This run uses the IHP SG13G2 PDK with a modified .lib file. The gates' delay, capacitance and power values were changed, so the results differ from those of the original IHP SG13G2. The other PDK files (.lef, .gds, wire RC) are unchanged.

===== config.mk =====
export PLATFORM = ihp-sg13g2
export DESIGN_NAME = change_dispenser_flat
export DESIGN_NICKNAME = d
export VERILOG_FILES = /design/src/rtl/change_dispenser_if.sv /design/src/rtl/change_dispenser.sv /design/src/flat_wrapper.sv
export SDC_FILE = /design/constraint.sdc
export NUM_CORES = 1
export LEC_CHECK = 0
export BUFFER_PORTS_ARGS = -buffer_cell sg13g2_buf_2
export CAP_MARGIN = 10
export CORE_MARGIN = 25
export CORE_UTILIZATION = 57
export CTS_CLUSTER_SIZE = 4
export DETAILED_ROUTE_END_ITERATION = 8
export LIB_FILES = /design/modified/sg13g2_stdcell_typ_1p20V_25C.lib
export PLACE_DENSITY = 0.87
export SLEW_MARGIN = 20
export SYNTH_ARGS = -nofsm -noshare
export SYNTH_HDL_FRONTEND = slang
export SYNTH_SLANG_ARGS = --single-unit

===== constraint.sdc =====
create_clock -name CLK -period 1.8 [get_ports CLK]
set_input_delay 0 -clock CLK [delete_from_list [all_inputs] [get_ports CLK]]
set_output_delay 0 -clock CLK [all_outputs]
set_load 0.01 [all_outputs]

===== src/rtl/change_dispenser_if.sv =====
// -----------------------------------------------------------------------------
// change_dispenser_if
//   Bundles the request, hopper and status signals of the change dispenser.
//   master : vending controller / hopper side (drives request, empty flags, ack)
//   slave  : change_dispenser itself
//
//   start      1  one-cycle change request
//   amount     7  change to pay, unsigned
//   empty      4  hopper empty flags (bit0=1, bit1=2, bit2=10, bit3=20)
//   coin_ack   1  hopper drop sensor
//   eject      1  coin release pulse
//   eject_sel  2  denomination code (00=1, 01=2, 10=10, 11=20)
//   busy       1  payout in progress
//   done       1  one-cycle completion pulse
//   fault      1  sticky, change could not be completed
//   remaining  7  amount still owed
//   dispensed  7  amount paid in the current transaction
// -----------------------------------------------------------------------------
interface change_dispenser_if;
  logic       start;
  logic [6:0] amount;
  logic [3:0] empty;
  logic       coin_ack;
  logic       eject;
  logic [1:0] eject_sel;
  logic       busy;
  logic       done;
  logic       fault;
  logic [6:0] remaining;
  logic [6:0] dispensed;

  modport master (
    output start, amount, empty, coin_ack,
    input  eject, eject_sel, busy, done, fault, remaining, dispensed
  );

  modport slave (
    input  start, amount, empty, coin_ack,
    output eject, eject_sel, busy, done, fault, remaining, dispensed
  );
endinterface


===== src/rtl/change_dispenser.sv =====
// -----------------------------------------------------------------------------
// change_dispenser
//   Pays out a change amount through the coin hopper, largest available
//   denomination first (20, 10, 2, 1). Each coin is an eject pulse answered by
//   a rising edge on the hopper drop sensor, guarded by a timeout.
//
//   Parameters
//     PULSE_LEN  cycles eject is held high per coin (>=1)
//     TIMEOUT    cycles from eject rise without ack before a jam (> PULSE_LEN)
//
//   Ports
//     CLK   clock, rising edge
//     RST   asynchronous active-low reset
//     bus   change_dispenser_if.slave (request, hopper handshake, status)
//
//   Optional feature
//     CHANGE_JAM_FALLBACK_EN  defined: a timed-out denomination is masked as
//                             jammed and payout falls back to smaller coins.
//                             undefined: a timeout goes straight to FAULT.
// -----------------------------------------------------------------------------
module change_dispenser #(
  parameter int PULSE_LEN = 4,
  parameter int TIMEOUT   = 255
) (
  input logic               CLK,
  input logic               RST,
  change_dispenser_if.slave bus
);
  localparam int TW = $clog2(TIMEOUT + 1);

  localparam logic [2:0] S_IDLE     = 3'd0;
  localparam logic [2:0] S_SELECT   = 3'd1;
  localparam logic [2:0] S_PULSE    = 3'd2;
  localparam logic [2:0] S_WAIT_ACK = 3'd3;
  localparam logic [2:0] S_DONE     = 3'd4;
  localparam logic [2:0] S_FAULT    = 3'd5;

  logic [2:0]    state_q, state_d;
  logic [6:0]    rem_q, rem_d;
  logic [6:0]    disp_q, disp_d;
  logic [1:0]    sel_q, sel_d;
  logic [TW-1:0] tmr_q, tmr_d;
  logic          eject_q, eject_d;
  logic          busy_q, busy_d;
  logic          done_q, done_d;
  logic          fault_q, fault_d;
  logic          ack_prev_q;

  logic [3:0]    jam_mask;
  logic [3:0]    avail;
  logic          pick_ok;
  logic [1:0]    pick_sel;
  logic [6:0]    sel_val;
  logic          ack_rise;

  function automatic logic [6:0] coin_value(input logic [1:0] code);
    case (code)
      2'b00:   return 7'd1;
      2'b01:   return 7'd2;
      2'b10:   return 7'd10;
      default: return 7'd20;
    endcase
  endfunction

`ifdef CHANGE_JAM_FALLBACK_EN
  logic [3:0] jam_q, jam_d;
  assign jam_mask = jam_q;
`else
  assign jam_mask = 4'b0000;
`endif

  // A denomination qualifies when it is stocked, not jammed and fits the
  // amount still owed, so the subtraction below can never underflow.
  for (genvar gi = 0; gi < 4; gi++) begin : g_avail
    assign avail[gi] = !bus.empty[gi] && !jam_mask[gi] && (rem_q >= coin_value(2'(gi)));
  end

  always_comb begin
    pick_ok  = 1'b1;
    pick_sel = 2'b00;
    if (avail[3])      pick_sel = 2'b11;
    else if (avail[2]) pick_sel = 2'b10;
    else if (avail[1]) pick_sel = 2'b01;
    else if (avail[0]) pick_sel = 2'b00;
    else               pick_ok  = 1'b0;
  end

  assign sel_val  = coin_value(sel_q);
  // Only the rising edge counts, so an ack held across cycles is one coin.
  assign ack_rise = bus.coin_ack && !ack_prev_q;

  always_comb begin
    state_d = state_q;
    rem_d   = rem_q;
    disp_d  = disp_q;
    sel_d   = sel_q;
    tmr_d   = tmr_q;
    eject_d = eject_q;
`ifdef CHANGE_JAM_FALLBACK_EN
    jam_d   = jam_q;
`endif
    case (state_q)
      S_IDLE, S_FAULT: begin
        if (bus.start) begin
          rem_d   = bus.amount;
          disp_d  = 7'd0;
`ifdef CHANGE_JAM_FALLBACK_EN
          jam_d   = 4'b0000;
`endif
          state_d = (bus.amount == 7'd0) ? S_DONE : S_SELECT;
        end
      end
      S_SELECT: begin
        if (rem_q == 7'd0) begin
          state_d = S_DONE;
        end else if (pick_ok) begin
          sel_d   = pick_sel;
          tmr_d   = '0;
          eject_d = 1'b1;
          state_d = S_PULSE;
        end else begin
          state_d = S_FAULT;
        end
      end
      S_PULSE, S_WAIT_ACK: begin
        tmr_d = tmr_q + 1'b1;
        // Ack has priority over both the end of the pulse and the timeout.
        if (ack_rise) begin
          rem_d   = rem_q - sel_val;
          disp_d  = disp_q + sel_val;
          eject_d = 1'b0;
          state_d = S_SELECT;
        end else if (state_q == S_WAIT_ACK && tmr_q == TW'(TIMEOUT - 1)) begin
`ifdef CHANGE_JAM_FALLBACK_EN
          jam_d[sel_q] = 1'b1;
          state_d      = S_SELECT;
`else
          state_d      = S_FAULT;
`endif
        end else if (state_q == S_PULSE && tmr_q == TW'(PULSE_LEN - 1)) begin
          eject_d = 1'b0;
          state_d = S_WAIT_ACK;
        end
      end
      S_DONE:  state_d = S_IDLE;
      default: state_d = S_IDLE;
    endcase
  end

  // A zero-amount request goes IDLE -> DONE without ever raising busy;
  // DONE entered from a real payout keeps busy high through the done pulse.
  assign busy_d  = (state_d == S_SELECT) || (state_d == S_PULSE) || (state_d == S_WAIT_ACK) ||
                   ((state_d == S_DONE) && (state_q == S_SELECT));
  assign done_d  = (state_d == S_DONE);
  assign fault_d = (state_d == S_FAULT);

  always_ff @(posedge CLK or negedge RST) begin
    if (!RST) begin
      state_q    <= S_IDLE;
      rem_q      <= 7'd0;
      disp_q     <= 7'd0;
      sel_q      <= 2'b00;
      tmr_q      <= '0;
      eject_q    <= 1'b0;
      busy_q     <= 1'b0;
      done_q     <= 1'b0;
      fault_q    <= 1'b0;
      ack_prev_q <= 1'b0;
`ifdef CHANGE_JAM_FALLBACK_EN
      jam_q      <= 4'b0000;
`endif
    end else begin
      state_q    <= state_d;
      rem_q      <= rem_d;
      disp_q     <= disp_d;
      sel_q      <= sel_d;
      tmr_q      <= tmr_d;
      eject_q    <= eject_d;
      busy_q     <= busy_d;
      done_q     <= done_d;
      fault_q    <= fault_d;
      ack_prev_q <= bus.coin_ack;
`ifdef CHANGE_JAM_FALLBACK_EN
      jam_q      <= jam_d;
`endif
    end
  end

  assign bus.eject     = eject_q;
  assign bus.eject_sel = sel_q;
  assign bus.busy      = busy_q;
  assign bus.done      = done_q;
  assign bus.fault     = fault_q;
  assign bus.remaining = rem_q;
  assign bus.dispensed = disp_q;
endmodule


===== src/flat_wrapper.sv =====
// flat-port wrapper written by rule: the top's interface ports become plain ports
module change_dispenser_flat 
#(
  parameter int PULSE_LEN = 4,
  parameter int TIMEOUT   = 255
)
  (CLK, RST, bus_start, bus_amount, bus_empty, bus_coin_ack, bus_eject, bus_eject_sel, bus_busy, bus_done, bus_fault, bus_remaining, bus_dispensed);
  change_dispenser_if bus_i ();
  input logic CLK;
  input logic RST;
  input wire logic [$bits(bus_i.start)-1:0] bus_start;
  input wire logic [$bits(bus_i.amount)-1:0] bus_amount;
  input wire logic [$bits(bus_i.empty)-1:0] bus_empty;
  input wire logic [$bits(bus_i.coin_ack)-1:0] bus_coin_ack;
  output wire logic [$bits(bus_i.eject)-1:0] bus_eject;
  output wire logic [$bits(bus_i.eject_sel)-1:0] bus_eject_sel;
  output wire logic [$bits(bus_i.busy)-1:0] bus_busy;
  output wire logic [$bits(bus_i.done)-1:0] bus_done;
  output wire logic [$bits(bus_i.fault)-1:0] bus_fault;
  output wire logic [$bits(bus_i.remaining)-1:0] bus_remaining;
  output wire logic [$bits(bus_i.dispensed)-1:0] bus_dispensed;
  assign bus_i.start = bus_start;
  assign bus_i.amount = bus_amount;
  assign bus_i.empty = bus_empty;
  assign bus_i.coin_ack = bus_coin_ack;
  assign bus_eject = bus_i.eject;
  assign bus_eject_sel = bus_i.eject_sel;
  assign bus_busy = bus_i.busy;
  assign bus_done = bus_i.done;
  assign bus_fault = bus_i.fault;
  assign bus_remaining = bus_i.remaining;
  assign bus_dispensed = bus_i.dispensed;
  change_dispenser #(.PULSE_LEN(PULSE_LEN), .TIMEOUT(TIMEOUT)) u_core (.CLK(CLK), .RST(RST), .bus(bus_i));
endmodule

===== ihp-sg13g2_excerpts/config.mk =====
# Excerpt of ihp-sg13g2/config.mk
# The design's config.mk overrides what is set with ?=.
export DONT_USE_CELLS += \
sg13g2_lgcp_1 \
sg13g2_sighold \
sg13g2_slgcp_1 \
sg13g2_dfrbp_2
export MIN_ROUTING_LAYER    ?= Metal2
export MAX_ROUTING_LAYER    ?= Metal5

===== ihp-sg13g2_excerpts/tech.lef =====
# Excerpt of ihp-sg13g2/lef/sg13g2_tech.lef
LAYER Metal1
  TYPE ROUTING ;
  DIRECTION HORIZONTAL ;
  PITCH 0.42 ;
  WIDTH 0.16 ;
END Metal1
LAYER Metal2
  TYPE ROUTING ;
  DIRECTION VERTICAL ;
  PITCH 0.48 ;
  WIDTH 0.20 ;
END Metal2
LAYER Metal3
  TYPE ROUTING ;
  DIRECTION HORIZONTAL ;
  PITCH 0.42 ;
  WIDTH 0.20 ;
END Metal3
LAYER Metal4
  TYPE ROUTING ;
  DIRECTION VERTICAL ;
  PITCH 0.48 ;
  WIDTH 0.20 ;
END Metal4
LAYER Metal5
  TYPE ROUTING ;
  DIRECTION HORIZONTAL ;
  PITCH 0.42 ;
  WIDTH 0.20 ;
END Metal5
# Excerpt of ihp-sg13g2/lef/sg13g2_stdcell.lef
SITE CoreSite
  CLASS CORE ;
  SIZE 0.48 BY 3.78 ;
END CoreSite

===== ihp-sg13g2_excerpts/setRC.tcl =====
# Excerpt of ihp-sg13g2/setRC.tcl
# Resistance in kohm and capacitance in pF, per um of wire. Final timing uses extracted values instead.
set_layer_rc -layer Metal2 -resistance 2.53519E-03 -capacitance 1.69121E-04
set_layer_rc -layer Metal3 -resistance 1.54329E-03 -capacitance 1.82832E-04
set_layer_rc -layer Metal4 -resistance 6.31424E-04 -capacitance 1.66454E-04
set_layer_rc -layer Metal5 -resistance 6.84051E-04 -capacitance 8.57431E-05
set_wire_rc -signal -resistance 2.07259E-03 -capacitance 1.73072E-04
set_wire_rc -clock -resistance 2.48603E-03 -capacitance 1.44812E-04

===== ihp-sg13g2_excerpts/modified/cells.lib =====
/* modified .lib (not the original values) */
/* Excerpt of the modified library that the flow read. It holds, for a selection of cell families,
   the type with the most total area after synthesis of the first run. It also covers part of the
   worst setup path after synthesis of the first run. Some of that path's arcs have their delay
   table, with only the index points near the path's slews and loads. Where several tables fit an
   arc's edges, the slowest sets its delay; tables that set no delay on this path are left out.
   Further tables are examples, with their first few index points only. Everything else is left out.
   */
/* /design/modified/sg13g2_stdcell_typ_1p20V_25C.lib (modified) */
library (sg13g2_stdcell_typ_1p20V_25C) {
  delay_model : table_lookup;
  capacitive_load_unit (1,pf);
  leakage_power_unit : "1pW";
  time_unit : "1ns";
  voltage_unit : "1V";
  nom_voltage : 1.2;
  power_lut_template (POWER_7x7ds1) {
    variable_1 : input_transition_time;
    variable_2 : total_output_net_capacitance;
  }
  lu_table_template (TIMING_DELAY_7x7ds1) {
    variable_1 : input_net_transition;
    variable_2 : total_output_net_capacitance;
  }
  power_lut_template (passive_POWER_7x1ds1) {
    variable_1 : input_transition_time;
  }
  cell (sg13g2_a21oi_1) {
    area : 9.072;
    cell_leakage_power : 121.346;
    pin (Y) {
      direction : "output";
      function : "!((A1*A2)+B1)";
      timing () {
        related_pin : "A2";
        timing_sense : negative_unate;
        timing_type : combinational;
        cell_fall (TIMING_DELAY_7x7ds1) {
          index_1 ("0.174, 0.3294, 0.6408");
          index_2 ("0.001, 0.0234, 0.039");
          values ( \
            "0.0695065, 0.158021, 0.209047", \
            "0.0895174, 0.198555, 0.255508", \
            "0.11673, 0.262065, 0.331567" \
          );
        }
      }
      internal_power () {
        related_pin : "B1";
        rise_power (POWER_7x7ds1) {
          index_1 ("0.0186, 0.0966, 0.174");
          index_2 ("0.001, 0.0234");
          values ( \
            "0.00339536, 0.00407281", \
            "0.00330536, 0.00369602", \
            "0.00353852, 0.00358012" \
          );
        }
      }
    }
    pin (A1) {
      direction : "input";
      capacitance : 0.0037674;
    }
    pin (A2) {
      direction : "input";
      capacitance : 0.00381186;
    }
    pin (B1) {
      direction : "input";
      capacitance : 0.00359786;
    }
  }
  cell (sg13g2_and2_1) {
    area : 9.072;
    cell_leakage_power : 177.517;
    pin (X) {
      direction : "output";
      function : "(A*B)";
      timing () {
        related_pin : "A";
        timing_sense : positive_unate;
        timing_type : combinational;
        cell_rise (TIMING_DELAY_7x7ds1) {
          index_1 ("0.0186, 0.0966, 0.174");
          index_2 ("0.001, 0.0234, 0.039");
          values ( \
            "0.0676235, 0.137784, 0.182361", \
            "0.100457, 0.17161, 0.216109", \
            "0.122003, 0.193999, 0.238729" \
          );
        }
      }
    }
    pin (A) {
      direction : "input";
      capacitance : 0.00350873;
    }
    pin (B) {
      direction : "input";
      capacitance : 0.00349985;
    }
  }
  cell (sg13g2_buf_1) {
    area : 7.2576;
    cell_leakage_power : 249.316;
    pin (X) {
      direction : "output";
      function : "A";
    }
    pin (A) {
      direction : "input";
      capacitance : 0.00314611;
    }
  }
  cell (sg13g2_buf_4) {
    area : 14.5152;
    pin (X) {
      direction : "output";
      function : "A";
      timing () {
        related_pin : "A";
        timing_sense : positive_unate;
        timing_type : combinational;
        cell_rise (TIMING_DELAY_7x7ds1) {
          index_1 ("0.0186, 0.0966, 0.174");
          index_2 ("0.001, 0.0936");
          values ( \
            "0.0814921, 0.168443", \
            "0.129446, 0.217757", \
            "0.163379, 0.254534" \
          );
        }
      }
    }
    pin (A) {
      direction : "input";
      capacitance : 0.00514599;
    }
  }
  cell (sg13g2_dfrbpq_1) {
    area : 48.9888;
    cell_leakage_power : 617.724;
    pin (Q) {
      direction : "output";
      function : "IQ";
      timing () {
        related_pin : "CLK";
        timing_sense : non_unate;
        timing_type : rising_edge;
        cell_fall (TIMING_DELAY_7x7ds1) {
          index_1 ("0.0186, 0.0966");
          index_2 ("0.0234, 0.039, 0.0648");
          values ( \
            "0.207027, 0.241294, 0.29785", \
            "0.244384, 0.278787, 0.335314" \
          );
        }
      }
    }
    pin (CLK) {
      direction : "input";
      capacitance : 0.00420991;
      internal_power () {
        rise_power (passive_POWER_7x1ds1) {
          index_1 ("0.0186, 0.0966");
          values ( \
            "0.0181168, 0.0174832" \
          );
        }
      }
    }
    pin (D) {
      direction : "input";
      capacitance : 0.00215782;
    }
    pin (RESET_B) {
      direction : "input";
      capacitance : 0.00773172;
    }
    ff (IQ,IQN) {
      clear : "RESET_B'";
      clocked_on : "CLK";
      next_state : "D";
    }
  }
  cell (sg13g2_inv_1) {
    area : 5.4432;
    cell_leakage_power : 71.8236;
    pin (Y) {
      direction : "output";
      function : "!(A)";
      timing () {
        related_pin : "A";
        timing_sense : negative_unate;
        timing_type : combinational;
        cell_rise (TIMING_DELAY_7x7ds1) {
          index_1 ("0.0186, 0.0966");
          index_2 ("0.001, 0.0234");
          values ( \
            "0.0160405, 0.0662196", \
            "0.0310701, 0.0993556" \
          );
        }
      }
    }
    pin (A) {
      direction : "input";
      capacitance : 0.0041578;
    }
  }
  cell (sg13g2_nand3_1) {
    area : 9.072;
    cell_leakage_power : 96.7751;
    pin (Y) {
      direction : "output";
      function : "!(A*B*C)";
      timing () {
        related_pin : "B";
        timing_sense : negative_unate;
        timing_type : combinational;
        cell_fall (TIMING_DELAY_7x7ds1) {
          index_1 ("0.0186, 0.0966");
          index_2 ("0.001, 0.0234");
          values ( \
            "0.0602457, 0.213167", \
            "0.08961, 0.252063" \
          );
        }
      }
    }
    pin (A) {
      direction : "input";
      capacitance : 0.00313895;
    }
    pin (B) {
      direction : "input";
      capacitance : 0.00328034;
    }
    pin (C) {
      direction : "input";
      capacitance : 0.0032473;
    }
  }
  cell (sg13g2_nor2_1) {
    area : 7.2576;
    cell_leakage_power : 141.799;
    pin (Y) {
      direction : "output";
      function : "!(A+B)";
    }
    pin (A) {
      direction : "input";
      capacitance : 0.0031319;
    }
    pin (B) {
      direction : "input";
      capacitance : 0.00300663;
    }
  }
  cell (sg13g2_nor4_2) {
    area : 21.7728;
    pin (Y) {
      direction : "output";
      function : "!(A+B+C+D)";
      timing () {
        related_pin : "B";
        timing_sense : negative_unate;
        timing_type : combinational;
        cell_rise (TIMING_DELAY_7x7ds1) {
          index_1 ("0.0186, 0.0966");
          index_2 ("0.001, 0.0468");
          values ( \
            "0.142579, 0.51082", \
            "0.176574, 0.546597" \
          );
        }
      }
    }
    pin (A) {
      direction : "input";
      capacitance : 0.00593165;
    }
    pin (B) {
      direction : "input";
      capacitance : 0.00588867;
    }
    pin (C) {
      direction : "input";
      capacitance : 0.00584222;
    }
    pin (D) {
      direction : "input";
      capacitance : 0.00569999;
    }
  }
  cell (sg13g2_o21ai_1) {
    area : 9.072;
    cell_leakage_power : 163.366;
    pin (Y) {
      direction : "output";
      function : "!((A1+A2)*B1)";
      timing () {
        related_pin : "B1";
        timing_sense : negative_unate;
        timing_type : combinational;
        when : "(!A1 * A2)";
        cell_rise (TIMING_DELAY_7x7ds1) {
          index_1 ("0.0186, 0.0966, 0.174");
          index_2 ("0.001, 0.0234, 0.039");
          values ( \
            "0.0304051, 0.120481, 0.181135", \
            "0.0579907, 0.170817, 0.23279", \
            "0.0725143, 0.212802, 0.279851" \
          );
        }
      }
      internal_power () {
        related_pin : "B1";
        rise_power (POWER_7x7ds1) {
          index_1 ("0.0186, 0.0966, 0.174");
          index_2 ("0.001, 0.0234, 0.039");
          values ( \
            "0.00215767, 0.00281199, 0.00280227", \
            "0.00196227, 0.00251127, 0.00256092", \
            "0.00215119, 0.00232698, 0.0025007" \
          );
        }
      }
    }
    pin (A1) {
      direction : "input";
      capacitance : 0.00495618;
    }
    pin (A2) {
      direction : "input";
      capacitance : 0.00491068;
    }
    pin (B1) {
      direction : "input";
      capacitance : 0.00471816;
    }
  }
  cell (sg13g2_or2_1) {
    area : 9.072;
    cell_leakage_power : 157.406;
    pin (X) {
      direction : "output";
      function : "(A+B)";
      timing () {
        related_pin : "A";
        timing_sense : positive_unate;
        timing_type : combinational;
        cell_rise (TIMING_DELAY_7x7ds1) {
          index_1 ("0.0186, 0.0966, 0.174");
          index_2 ("0.001, 0.0234, 0.039");
          values ( \
            "0.072713, 0.15782, 0.213848", \
            "0.120654, 0.206436, 0.262533", \
            "0.151571, 0.238475, 0.294519" \
          );
        }
      }
    }
    pin (A) {
      direction : "input";
      capacitance : 0.00340687;
    }
    pin (B) {
      direction : "input";
      capacitance : 0.00317003;
    }
  }
  cell (sg13g2_xnor2_1) {
    area : 14.5152;
    cell_leakage_power : 399.272;
    pin (Y) {
      direction : "output";
      function : "!(A^B)";
      timing () {
        related_pin : "A";
        timing_sense : non_unate;
        timing_type : combinational;
        cell_rise (TIMING_DELAY_7x7ds1) {
          index_1 ("0.0186, 0.0966");
          index_2 ("0.001, 0.0234, 0.039");
          values ( \
            "0.0407971, 0.139811, 0.20726", \
            "0.0614534, 0.163937, 0.231659" \
          );
        }
      }
    }
    pin (A) {
      direction : "input";
      capacitance : 0.00742076;
    }
    pin (B) {
      direction : "input";
      capacitance : 0.00671657;
    }
  }
}

The following results are with the modified .lib, not the original.
; Yosys cells after proc, flatten, opt, wreduce, memory -nomap -nowiden
; Cells that the tools add are included.
[word_totals]
register_bits = 32
wordCells = 96
out_inout_bits = 20
[classes]
reduce_logical = 28
n_mux = 31
bitwise_logic = 1
eq_ne = 19
n_addsub = 3
magnitude_cmp = 4
[op_table]
columns = operator, n
row1 = 7-bit two-way mux, 4
row2 = 7-bit one-hot mux with 2 select lines, 2
row3 = 3-bit two-way mux, 7
row4 = 8-bit two-way mux, 2
row5 = 8-bit one-hot mux with 2 select lines, 1
row6 = 5-bit one-hot mux with 3 select lines, 1
row7 = 7-bit zero test, 2
row8 = "3-bit by 2-bit equality test with 1-bit output, second input constant", 4
row9 = 1-bit two-way mux, 10
row10 = "3-bit equality test, second input constant", 3
row11 = 3-bit one-hot mux with 3 select lines, 1
row12 = 3-bit AND reduction, 3
row13 = "8-bit by 1-bit adder with 8-bit output, second input constant", 1
row14 = "8-bit by 2-bit equality test with 1-bit output, second input constant", 1
row15 = "8-bit equality test, second input constant", 1
row16 = 1-bit logical AND, 8
row17 = 7-bit by 5-bit adder with 7-bit output, 1
row18 = "7-bit by 1-bit greater-or-equal comparator with 1-bit output, second input constant", 1
row19 = "7-bit by 2-bit greater-or-equal comparator with 1-bit output, second input constant", 1
row20 = "7-bit by 4-bit greater-or-equal comparator with 1-bit output, second input constant", 1
row21 = "7-bit by 5-bit greater-or-equal comparator with 1-bit output, second input constant", 1
row22 = 7-bit by 5-bit subtractor with 7-bit output, 1
row23 = "3-bit by 1-bit equality test with 1-bit output, second input constant", 2
row24 = 1-bit zero test, 5
row25 = other kinds (15), 22

; Depth between registers and ports, before layout
; Gate-level depths: netlist of the first run.
[logic_depth]
word_depth = 13
depth_mapped = 8
depth_no_buf = 6

; Worst setup path after synthesis of the first run
; No wires, ideal clock.
[synth_timing]
path_kind = reg2reg
startpoint = register u_core.rem_q[3], in the netlist u_core.bus.remaining[3]
endpoint = register u_core.tmr_q[1]
arrival_time_ps = 1371
setup_slack_ps = 296
period_less_slack_ps = 1504
stages_incl_launch_ff = 8
n_path_buf = 1
t_required_ps = 1667
path_cell_list = dfrbpq_1 > nor4_2 > a21oi_1 > nor4_2 > nand2b_1 > buf_4 > nand3_1 > o21ai_1
[synth_between]
elab_chain_cells = 8
[synth_lines]
columns = element, line
row1 = "start, declared", change_dispenser.sv:39  ; logic [6:0] rem_q, rem_d;
row2 = "start signal, assigned", change_dispenser.sv:174  ; rem_q <= rem_d;
row3 = 7-bit by 1-bit greater-or-equal comparator with 1-bit output, change_dispenser.sv:75  ; assign avail[gi] = !bus.empty[gi] && !jam_mask[gi] && (rem_q >= coin_value(2'(gi)));
row4 = 1-bit logical AND, change_dispenser.sv:75
row5 = 1-bit two-way mux, change_dispenser.sv:84  ; else if (avail[0]) pick_sel = 2'b00;
row6 = 1-bit two-way mux, change_dispenser.sv:83  ; else if (avail[1]) pick_sel = 2'b01;
row7 = 1-bit two-way mux, change_dispenser.sv:82  ; else if (avail[2]) pick_sel = 2'b10;
row8 = 1-bit two-way mux, change_dispenser.sv:81  ; if (avail[3]) pick_sel = 2'b11;
row9 = 2-bit by 1-bit inequality test with 1-bit output (no source line), --
row10 = 3-bit AND reduction (no source line) (*), --
row11 = "end signal, assigned", change_dispenser.sv:177  ; tmr_q <= tmr_d;
row12 = "end, declared", change_dispenser.sv:42  ; logic [TW-1:0] tmr_q, tmr_d;
; Mark *: on every way between the ends. The rest lies on a longest branch, timed or not.
; A chain may end at the register's enable or synchronous reset.

; Final worst setup path of the first run
[layout_timing]
startpoint = register u_core.rem_q[4], in the netlist u_core.bus.remaining[4]
endpoint = register u_core.done_q, in the netlist u_core.bus.done
[layout_between]
elab_chain_cells = 10
[layout_lines]
columns = element, line
row1 = 7-bit by 1-bit greater-or-equal comparator with 1-bit output, change_dispenser.sv:75
row2 = 1-bit logical AND, change_dispenser.sv:75
row3 = 1-bit two-way mux, change_dispenser.sv:84
row4 = 1-bit two-way mux, change_dispenser.sv:83
row5 = 1-bit two-way mux, change_dispenser.sv:82
row6 = 1-bit two-way mux, change_dispenser.sv:81
row7 = 3-bit two-way mux, change_dispenser.sv:116  ; end else if (pick_ok) begin
row8 = 3-bit two-way mux (*), change_dispenser.sv:114  ; if (rem_q == 7'd0) begin
row9 = 3-bit one-hot mux with 3 select lines (*), change_dispenser.sv:102  ; case (state_q)
row10 = via u_core.state_d[2], change_dispenser.sv:38  ; logic [2:0] state_q, state_d;
row11 = 3-bit equality test (*), change_dispenser.sv:154  ; assign done_d = (state_d == S_DONE);
row12 = via u_core.done_d, change_dispenser.sv:45  ; logic done_q, done_d;
row13 = "end signal, assigned", change_dispenser.sv:180  ; done_q <= done_d;
row14 = "end, declared", change_dispenser.sv:45
; The timed path passes the listed nets; every way through them passes the cells marked *.

; Use of the excerpt's cells after synthesis of the first run
[synth_cells_by_type]
columns = cell_type, n, area_um2
row1 = dfrbpq_1, 32, 1567.6
row2 = o21ai_1, 31, 281.2
row3 = a21oi_1, 25, 226.8
row4 = nand3_1, 21, 190.5
row5 = nor2_1, 17, 123.4
row6 = inv_1, 18, 98.0
row7 = and2_1, 7, 63.5
row8 = or2_1, 5, 45.4
row9 = nor4_2, 2, 43.5
row10 = buf_1, 5, 36.3
row11 = xnor2_1, 2, 29.0
row12 = buf_4, 1, 14.5
row13 = types not in the excerpt (17), 86, 866.9
row14 = all cells, 252, 3586.7

; Worst setup path after synthesis of the first run, arc by arc
; No wires, ideal clock.
[synth_path_start]
path_kind = reg2reg
launch_clock_arrival_ns = 0.0000
[synth_path_arcs]
columns = cell_type, pins, edges, input_slew_ns, fanout, load_pF, arc_delay_ns, out_arrival_ns
row1 = dfrbpq_1, CLK to Q, rise to fall, 0.0000, 11, 0.0492, 0.2548, 0.2548
row2 = nor4_2, A to Y, fall to rise, 0.1541, 2, 0.0072, 0.2504, 0.5052
row3 = a21oi_1, A2 to Y, rise to fall, 0.1780, 2, 0.0105, 0.1080, 0.6132
row4 = nor4_2, B to Y, fall to rise, 0.0798, 5, 0.0178, 0.3048, 0.9180
row5 = nand2b_1, A_N to Y, rise to rise, 0.2848, 1, 0.0054, 0.1592, 1.0772
row6 = buf_4, A to X, rise to rise, 0.0561, 9, 0.0320, 0.1338, 1.2110
row7 = nand3_1, B to Y, rise to fall, 0.0572, 1, 0.0046, 0.1000, 1.3110
row8 = o21ai_1, B1 to Y, fall to rise, 0.0871, 1, 0.0021, 0.0602, 1.3712
[synth_capture]
arrival_time_ns = 1.3712
t_required_ns = 1.6670
setup_slack_ns = 0.2957

The following results are with the modified .lib, not the original.
==> results of run 1 <==
worst register-to-register path: stages, from the launching register on:
cell and delay, ns:
dfrbpq_1 0.26, nor3_2 0.27, a21oi_1 0.15, nor4_2 0.26, buf_1 0.19, nand2_1 0.11
nand3_1 0.09, nor2b_1 0.15
sequential cells by signal, summed over array words and instances (netlist names):
register              cells
u_core.tmr_q              8
u_core.bus.dispensed      7
u_core.bus.remaining      7
u_core.state_q            3
u_core.bus.eject_sel      2
u_core.ack_prev_q         1
u_core.bus.busy           1
u_core.bus.done           1
u_core.bus.eject          1
u_core.bus.fault          1
worst paths after layout:
check | from | end | cells after the start
hold / removal | bus_amount[6] | u_core.bus.remaining[6] | 4
min in group asynchronous | RST | u_core.tmr_q[1] | 2
max in group asynchronous | RST | u_core.bus.remaining[2] | 3
hold reg to reg | u_core.bus.eject | u_core.bus.eject | 2
setup reg to reg | u_core.bus.remaining[4] | u_core.bus.done | 7
setup / recovery | u_core.bus.remaining[4] | u_core.bus.done | 7
power by group:
part | switching (uW) | internal, uW
logic | 769 | 635
clock network | 212 | 230
registers | 253 | 2100
total | 1230 | 2970
logic make-up (layout without fill, tap and decap cells):
group | count (synthesis) | after routing | synth area share
compound gates | 74 | 74 | 0.201
xor+xnor | 3 | 3 | 0.0121
buf+inv | 26 | 90 | 0.0506
flops | 32 | 32 | 0.437
simple gates | 117 | 117 | 0.299
repair_timing:
item,4_1_cts,5_1_grt
endpoints found under the hold margin,8,0
endpoints found under the setup margin,0,1
setup buffers,0,2
hold buffers,7,0
per-layer routing:
layer,GRT usage,routed length [microns],up-vias
Metal5,0,0,-
Metal4,0.00256,373,0
Metal3,0.0991,3290,78
Metal2,0.166,3890,895
Metal1,-,-,1045
placed cells by master (no fill, tap or decap):
cell type / instances
dlygate4sd3_1: 7
nor4_2: 2
dfrbpq_1: 32
nor2_2: 3
or2_1: 5
nand2b_1: 10
a21oi_1: 25
nand2_1: 20
a21o_1: 4
or2_2: 2
buf_4: 9
xnor2_1: 2
a22oi_1: 11
o21ai_1: 31
nand4_1: 5
nor3_2: 1
buf_2: 34
nand3_1: 21
nor3_1: 9
and2_1: 7
nor2b_1: 6
xor2_1: 1
buf_1: 22
nor4_1: 5
nor2_1: 17
inv_1: 18
or4_1: 2
a221oi_1: 3
and3_1: 2
per-stage QoR:
| stage | instances | utilization | instance area, sq um | hold slack (ns) |
|---|---|---|---|---|
| 3_5_place_dp | 298 | 0.665 | 3960 | 0.115 |
| 6_report | 316 | 0.709 | 4220 | 0.0142 |
| 3_3_place_gp | 298 | 0.665 | 3960 | 0.115 |
| 2_1_floorplan | 252 | - | 3590 | 0.0319 |
| 4_1_cts | 314 | 0.706 | 4200 | 0.00542 |
| 5_1_grt | 316 | 0.709 | 4220 | 0.00548 |
area by class of cell:
| class | count | area, sq um | share of cell area |
|---|---|---|---|
| timing repair buffer | 63 | 582 | 0.138 |
| multi-input combinational | 194 | 1840 | 0.436 |
| sequential | 32 | 1570 | 0.372 |
| inverter | 18 | 98.0 | 0.0232 |
| clock buffer | 9 | 131 | 0.0310 |
==> metrics.txt, run 1 <==
HPWL after DPL=5.84 mm; dominant cells by area after synthesis=dfrbpq_1 44%, o21ai_1 7.8%, a21oi_1 6.3%; Peak supply drop=0.00521 V; Distinct cells, synth=29; crit-path max cell delay=approximately 0.27 ns; CTS Sinks=32; filler instances=~290; highest-delay cell along the critical path=nor3_2; NumNets Final=333; register area share after synthesis=0.437; die area=between 15,000 and 20,000 sq um; worst-skew pair later-pin latency=0.28 ns; CP endpoint kind=flop; vias in the first global route=approximately 1,900; I/O pins=35; n_taps=0; cell taking the most area after synthesis=dfrbpq_1; Overall Global Routing Usage=0.0649; CP Cell Sequence=nor3_2 > a21oi_1 > nor4_2 > buf_1 > nand2_1 > nand3_1 > nor2b_1; Antenna Diode Count=0; TritonCTS Buffers=9; outcome=complete, no violations; starting density of the core=0.603; share of layout cells above drive strength 1=0.161; post-route ant nets=0; Max-slew headroom=0.821; Tot Pwr=~4200 uW; # Max-Cap Violations=0; Die Y-Extent=approximately 130 microns; #FFs+latches synth=32; drc violations=0; max-fanout violation count=0; width of the die=between 100 and 150 microns; initial antenna violation count=0; worst hold-check path type=input port to flop; Critical Path RT=about 2 ns; R2R setup slack=around 0.18 ns; CP Class=flop to flop; final WL=between 7 and 8 mm; Post-synth top flop=dfrbpq_1; Power Density=996 nW/um^2; Vias/cell=between 6 and 7; Max Slew Vio Count=0; first-pass GRT wire length=about 12 mm; minimum clock period=approximately 1.6 ns; global route total overflow=0; pre-CTS WS=~0.16 ns; cell leakage power=0.175 uW; Wirelength per Cell=approximately 24 microns; max frequency=between 600 and 700 MHz; I/O Buffers=34; Setup TNS=0 ns; RD Place Congestion=about 0.46; Post-Syn Area=3590 sq um; synth-to-layout area growth=17.6%; average size of a mapped cell=14.2 sq um; via count=2,018; share of the synthesized area in the top cell type=0.437; Worst Slack Setup Final=approximately 0.18 ns; core area=5950 sq um; Setup-failing EPs final=0; Worst EP arrival=between 1.5 and 2 ns; CTS root buffer=buf_4; Worst Path Buf+Inv=1; Final period util=0.900; Mapped Cells=between 200 and 300; largest net degree at the start of global routing=9; Rows=20; worst-margin pin slew=0.448 ns; H-tree depth=3; CTS tree=done; cell family with most CP delay=simple AND/OR/NAND/NOR gates; most common cell in the netlist=dfrbpq_1; clock buffer depth=2; Commonest cells post-synth=32 x dfrbpq_1, 31 x o21ai_1, 25 x a21oi_1, 21 x nand3_1, 20 x nand2_1; Final Skew=~0.0091 ns; clock slew at reported path FFs=around 0.05 ns; post-cts sizing count=0; CP Launch Type=flop; warnings from Yosys=1; Mapped Nets=around 270; RSZ-0062 raised after global routing=false; Pre-Repair DR Iteration Count=4; Final Hold Violating Endpoints=0; initial DRC count=~220; Critical Path Fanout Max=7
Power figures use the tool's default switching activity.
==> run 2: changes to the inputs <==
- CORE_ASPECT_RATIO: unset -> 1.4
- CORE_UTILIZATION: 57 -> 58
- CTS_BUF_LIST: unset -> sg13g2_buf_8
- PLACE_DENSITY: 0.87 -> 0.88
The following results are with the modified .lib, not the original.
==> metrics.txt, run 2 (synthesis results as in run 1) <==
outcome=complete, no violations (unchanged); Wirelength per Cell=25.0 microns (was 23.9 microns); WL Metal2=4.18 mm (was 3.89 mm); initial DRC count=232 (was 216); post-route ant nets=0 (unchanged); Final Hold Violating Endpoints=0 (unchanged); CP most frequent cell=o21ai_1; Antenna Diode Count=0 (unchanged); Die Y-Extent=143 microns (was 129 microns); max-fanout violation count=0 (unchanged); share of layout cells above drive strength 1=0.168 (was 0.161); FF-to-FF path depth=6 (was 7); Setup-failing EPs final=0 (unchanged); global route total overflow=0 (unchanged); Metal4 GRT Util=0.00490 (was 0.00256); Overall Global Routing Usage=0.0660 (was 0.0649); worst-margin pin slew=0.428 ns (was 0.448 ns); final WL=7.72 mm (was 7.56 mm); WL Metal3=2.87 mm (was 3.29 mm); worst-skew pair later-pin latency=0.22 ns (was 0.28 ns); RD Place Congestion=0.484 (was 0.457); vias in the first global route=1,907 (was 1,927); Final period util=0.887 (was 0.900); die area=16,700 sq um (about the same); minimum clock period=1.60 ns (was 1.62 ns); n_taps=0 (unchanged); CP Launch Type=flop (unchanged); core area=5970 sq um (was 5950 sq um); cell family with most CP delay=compound AO/OA/AOI/OAI gates (was simple AND/OR/NAND/NOR gates); Vias/cell=6.59 (was 6.39); Final Skew=0.00336 ns (was 0.00905 ns); Post-CTS Hold Buffers=1 (was 7); via count=2,035 (was 2,018); clock buffer depth=2 (unchanged); width of the die=116 microns (was 129 microns); synth-to-layout area growth=16.9% (was 17.6%); RSZ-0062 raised after global routing=false (unchanged); worst hold-check path type=input port to flop (unchanged); highest-delay cell along the critical path=o21ai_1 (was nor3_2); max reg flops=8 (unchanged); HPWL after DPL=6.02 mm (was 5.84 mm); CP Cell Sequence=o21ai_1 > nor2_2 > nor4_2 > buf_1 > o21ai_1 > o21ai_1 (was nor3_2 > a21oi_1 > nor4_2 > buf_1 > nand2_1 > nand3_1 > nor2b_1); Max-slew headroom=0.829 (was 0.821); NumNets Final=326 (was 333); I/O Buffers=34 (unchanged); max frequency=627 MHz (was 617 MHz); Reg with most FFs=u_core.tmr_q (unchanged); worst r2r dst=u_core.tmr_q[0] (was u_core.bus.done); Critical Path RT=1.88 ns (was 1.95 ns); starting density of the core=0.601 (was 0.603); CTS root buffer=buf_8 (was buf_4); busiest grt layer=Metal2 (unchanged); Pre-Repair DR Iteration Count=4 (unchanged); I/O pins=35 (unchanged); Crit path depth=6 (was 7); cell leakage power=0.176 uW (was 0.175 uW); worst r2r src=u_core.bus.remaining[2] (was u_core.bus.remaining[4]); Peak supply drop=0.00926 V (was 0.00521 V); Rows=24 (was 20); Worst EP arrival=1.68 ns (was 1.77 ns); initial antenna violation count=0 (unchanged); Metal2 Usage GRT=0.194 (was 0.166); TritonCTS Buffers=9 (unchanged); Worst Path Buf+Inv=1 (unchanged); post-cts sizing count=0 (unchanged); drc violations=0 (unchanged); commonest cells after routing, fill and taps aside=35 x buf_2, 32 x dfrbpq_1, 31 x o21ai_1 (was 34 x buf_2, 32 x dfrbpq_1, 31 x o21ai_1); CTS tree=done (unchanged); CTS Sinks=32 (unchanged); Max Slew Vio Count=0 (unchanged); crit-path max cell delay=0.31 ns (was 0.27 ns); most common cell after layout, fill and taps aside=buf_2 (unchanged); Power Density=1060 nW/um^2 (was 996 nW/um^2); CP Class=flop to flop (unchanged); Hold Path Cell Cnt=4 (unchanged); Critical Path Fanout Max=8 (was 7); Setup TNS=0 ns (unchanged); Metal4 wire len=669 microns (was 373 microns); # Max-Cap Violations=0 (unchanged); R2R setup slack=0.20 ns (was 0.18 ns); HP Start=bus_empty[3] (was bus_amount[6]); WHS Endpoint=u_core.bus.eject_sel[0] (was u_core.bus.remaining[6]); largest net degree at the start of global routing=9 (unchanged); clock slew at reported path FFs=0.03 ns (was 0.05 ns); setup bufs post-CTS=0 (unchanged); H-tree depth=3 (unchanged); first-pass GRT wire length=12.1 mm (was 11.8 mm); Metal3 Use GR=0.0819 (was 0.0991); CP endpoint kind=flop (unchanged); final core utilization=0.703 (was 0.709)
-- run 2: changes by cell type in the layout (fill, tap and decap cells not counted) --
| cell | delta |
|---|---|
| buf_4 | -9 |
| buf_1 | -2 |
| buf_8 | +9 |
| dlygate4sd3_1 | -6 |
| buf_2 | +1 |
-- run 2: worst min-delay path, cell delays in order --
cell,delay [ns]
buf_2,0.07
a21oi_1,0.04
nor3_1,0.06
a21oi_1,0.03
-- run 2: where the power goes --
part	switching, uW	internal (uW)
registers	234	2110
logic	768	621
clock network	255	460
-- run 2: cell type report --
| type | instances | area (sq um) |
|---|---|---|
| repair buffers | 56 | 479 |
| flip-flops and latches | 32 | 1570 |
| inverters | 18 | 98.0 |
| clock buffers | 9 | 212 |
| fillers | 293 | 1770 |
| multi-input cells | 194 | 1840 |
-- run 2: worst max-delay path by stage --
stage,start,endpoint,slack [ns]
2_1_floorplan,u_core.bus.remaining[3],u_core.tmr_q[1],0.30
3_3_place_gp,u_core.bus.remaining[2],u_core.bus.fault,0.28
3_5_place_dp,u_core.bus.remaining[2],u_core.bus.fault,0.21
4_1_cts,u_core.bus.remaining[2],u_core.bus.fault,0.21
5_1_grt,u_core.bus.remaining[2],u_core.tmr_q[0],0.08
6_report,u_core.bus.remaining[2],u_core.tmr_q[0],0.20
-- run 2: per-layer routing --
| metal | vias to the layer above | share of wire |
|---|---|---|
| Metal5 | - | 0.00026 |
| Metal4 | 2 | 0.087 |
| Metal3 | 110 | 0.37 |
| Metal2 | 880 | 0.54 |
| Metal1 | 1043 | - |
-- run 2: through the flow --
stage	instances	power [uW]	instance area [sq um]	setup slack [ns]	hold WS, ns
finish	309	4450	4190	0.204	0.0473
global route	309	4640	4190	0.0832	0.0424
CTS	309	4450	4190	0.212	0.0352
detailed placement	299	3730	3970	0.215	0.120
global placement	299	3700	3970	0.281	0.119
floorplan	252	3320	3590	0.296	0.0319
==> run 3: changes to the inputs <==
- ABC_AREA: unset -> 1
The following results are with the modified .lib, not the original.
==> metrics.txt, run 3 <==
combinational share of power=0.371 (was 0.312); WL Metal3=2.70 mm (was 2.87 mm); Worst EP arrival=1.59 ns (was 1.68 ns); HPWL after DPL=5.87 mm (was 6.02 mm); Worst Path Buf+Inv=3 (was 1); starting density of the core=0.598 (was 0.601); initial antenna violation count=0 (unchanged); cell family with most CP delay=simple AND/OR/NAND/NOR gates (was compound AO/OA/AOI/OAI gates); clock slew at reported path FFs=0.03 ns (about the same); worst hold-check path type=input port to flop (unchanged); final WL=7.25 mm (was 7.72 mm); I/O Buffers=34 (unchanged); CP Launch Type=input port (was flop); minimum clock period=1.48 ns (was 1.60 ns); Metal4 wire len=735 microns (was 669 microns); Setup crit end=u_core.bus.done (was u_core.tmr_q[0]); cell taking the most area after synthesis=dfrbpq_1 (unchanged); drc violations=0 (unchanged); Final Hold Violating Endpoints=0 (unchanged); n_taps=0 (unchanged); Mapped Cells=266 (was 252); most common cell after layout, fill and taps aside=inv_1 (was buf_2); clock buffer depth=2 (unchanged); global route total overflow=0 (unchanged); R2R setup slack=0.32 ns (was 0.20 ns); Critical Path RT=1.91 ns (was 1.88 ns); CP startpoint=bus_amount[3] (was u_core.bus.remaining[2]); Tot Pwr=4810 uW (was 4450 uW); RD Place Congestion=0.521 (was 0.484); cell leakage power=0.180 uW (was 0.176 uW); crit-path max cell delay=0.42 ns (was 0.31 ns); CP Class=input port to flop (was flop to flop); Reg power frac=0.481 (was 0.527); filler instances=288 (was 293); Final period util=0.825 (was 0.887); worst-skew pair later-pin latency=0.22 ns (about the same); width of the die=116 microns (about the same); Power Density=1140 nW/um^2 (was 1060 nW/um^2); Placed Cells=310 (was 299); max frequency=674 MHz (was 627 MHz); post-route cell area=4210 sq um (was 4190 sq um); Mapped Nets=281 (was 267); synth-to-layout area growth=18.0% (was 16.9%); setup bufs post-CTS=0 (unchanged); CP endpoint kind=flop (unchanged); via count=1,941 (was 2,035); post-route ant nets=0 (unchanged); CTS root buffer=buf_8 (unchanged); share of the synthesized area in the top cell type=0.440 (was 0.437); max reg flops=8 (unchanged); # Max-Cap Violations=0 (unchanged); WL Metal2=3.82 mm (was 4.18 mm); dpl cell area=3950 sq um (was 3970 sq um); internal power=3420 uW (was 3190 uW); register area share after synthesis=0.440 (was 0.437); share of layout cells above drive strength 1=0.220 (was 0.168); Pre-Repair DR Iteration Count=4 (unchanged); RSZ-0062 raised after global routing=false (unchanged); NumNets Final=339 (was 326); Setup TNS=0 ns (unchanged); Commonest cells post-synth=61 x inv_1, 42 x a21oi_1, 32 x dfrbpq_1, 21 x nand2_1, 19 x nor2_1 (was 32 x dfrbpq_1, 31 x o21ai_1, 25 x a21oi_1, 21 x nand3_1, 20 x nand2_1); final core utilization=0.706 (was 0.703); FF-to-FF path depth=10 (was 6); die area=16,600 sq um (was 16,700 sq um); initial DRC count=177 (was 232); warnings from Yosys=1 (unchanged); Setup-failing EPs final=0 (unchanged); Post-synth top flop=dfrbpq_1 (unchanged); CP most frequent cell=nand2_1 (was o21ai_1); Peak supply drop=0.00912 V (was 0.00926 V); highest-delay cell along the critical path=dlygate4sd3_1 (was o21ai_1); Distinct cells, synth=28 (was 29); Antenna Diode Count=0 (unchanged); Final Skew=0.00261 ns (was 0.00336 ns); core area=5970 sq um (unchanged); #FFs+latches synth=32 (unchanged); switch share=0.290 (was 0.283); Crit path depth=10 (was 6); commonest cells after routing, fill and taps aside=61 x inv_1, 42 x a21oi_1, 35 x buf_2 (was 35 x buf_2, 32 x dfrbpq_1, 31 x o21ai_1); Vias/cell=6.03 (was 6.59); outcome=complete, no violations (unchanged); H-tree depth=3 (unchanged); non-filler instance count after layout=322 (was 309); CP Cell Sequence=dlygate4sd3_1 > buf_2 > nor2_1 > nand3_1 > nor4_1 > nand2_1 > a21oi_2 > and2_2 > nand2_1 > inv_1 (was o21ai_1 > nor2_2 > nor4_2 > buf_1 > o21ai_1 > o21ai_1); largest net degree at the start of global routing=9 (unchanged); worst r2r dst=u_core.bus.remaining[4] (was u_core.tmr_q[0]); most common cell in the netlist=inv_1 (was dfrbpq_1); I/O pins=35 (unchanged); Die Y-Extent=143 microns (about the same); Overall Global Routing Usage=0.0635 (was 0.0660); Post-Syn Area=3570 sq um (was 3590 sq um); Clock power frac=0.149 (was 0.161); CTS tree=done (unchanged); vias in the first global route=1,743 (was 1,907); Wirelength per Cell=22.5 microns (was 25.0 microns); Critical Path Fanout Max=3 (was 8); CTS Sinks=32 (unchanged); Max-slew headroom=0.840 (was 0.829); worst-margin pin slew=0.400 ns (was 0.428 ns); first-pass GRT wire length=11.4 mm (was 12.1 mm); Rows=24 (unchanged); average size of a mapped cell=13.4 sq um (was 14.2 sq um); TritonCTS Buffers=9 (unchanged); worst r2r src=u_core.state_q[2] (was u_core.bus.remaining[2]); Reg with most FFs=u_core.tmr_q (unchanged); Max Slew Vio Count=0 (unchanged); dominant cells by area after synthesis=dfrbpq_1 44%, a21oi_1 11%, inv_1 9.3% (was dfrbpq_1 44%, o21ai_1 7.8%, a21oi_1 6.3%); P_sw=1390 uW (was 1260 uW); max-fanout violation count=0 (unchanged)
-- run 3: cell count changes after synthesis, sizes merged, moves of 7 or more --
| cell | delta |
|---|---|
| inv | +48 |
| o21ai | -22 |
| a21oi | +22 |
| nor2 | +8 |
| nor3 | -8 |
| nand3 | -12 |
| nand2b | -7 |
-- run 3: cells by family after synthesis --
logic type	count (synthesis)	synth area share
DFF	32	0.440
AOI/OAI and AO/OA	71	0.197
buffers and inverters	70	0.118
xor gates and xnor gates	11	0.0448
and+or+nand+nor	82	0.201
-- run 3: final cells by class --
cell class | count | area, sq um | area share
clock buffer | 9 | 212 | 0.0504
inverter | 66 | 372 | 0.0884
timing repair buffer | 51 | 477 | 0.113
sequential | 32 | 1570 | 0.372
multi-input combinational | 164 | 1580 | 0.375
-- run 3: power by group through the flow --
stage | sequential [uW] | combinational [uW] | clock, uW
CTS | 2310 | 1770 | 725
detailed placement | 2320 | 1760 | 0
floorplan | 2330 | 1300 | 0
global placement | 2320 | 1730 | 0
global route | 2330 | 1940 | 756
finish | 2310 | 1780 | 715
-- run 3: worst min path at each step --
stage,from,to,cells after the start
5_1_grt,bus_empty[1],u_core.bus.eject_sel[0],4
3_5_place_dp,bus_coin_ack,u_core.ack_prev_q,1
2_1_floorplan,bus_coin_ack,u_core.ack_prev_q,0
4_1_cts,bus_empty[1],u_core.bus.eject_sel[0],4
6_report,bus_empty[1],u_core.bus.eject_sel[0],4
3_3_place_gp,bus_coin_ack,u_core.ack_prev_q,1
-- run 3: worst min-delay path, cell delays in order --
cell     delay [ns]
buf_2          0.07
a21oi_1        0.04
a21oi_1        0.05
a21oi_1        0.04
-- run 3: routing by layer --
metal	part of all wire	track usage	up-vias
Metal5	0	0	-
Metal4	0.10	0.00634	0
Metal3	0.37	0.0826	112
Metal2	0.53	0.180	840
Metal1	-	-	989
-- run 3: timing repair --
action / 4_1_cts / 5_1_grt
endpoints found under the hold margin: 3 / 0
gates resized for setup: 0 / 0
hold buffers: 3 / 0
-- run 3: metrics by stage --
stage	hold slack [ns]	worst slack [ns]
final	0.0188	0.315
after global routing	0.0258	0.183
after CTS	0.0123	0.324
after detailed placement	0.122	0.337
after global placement	0.123	0.363
after floorplan	0.0319	0.512
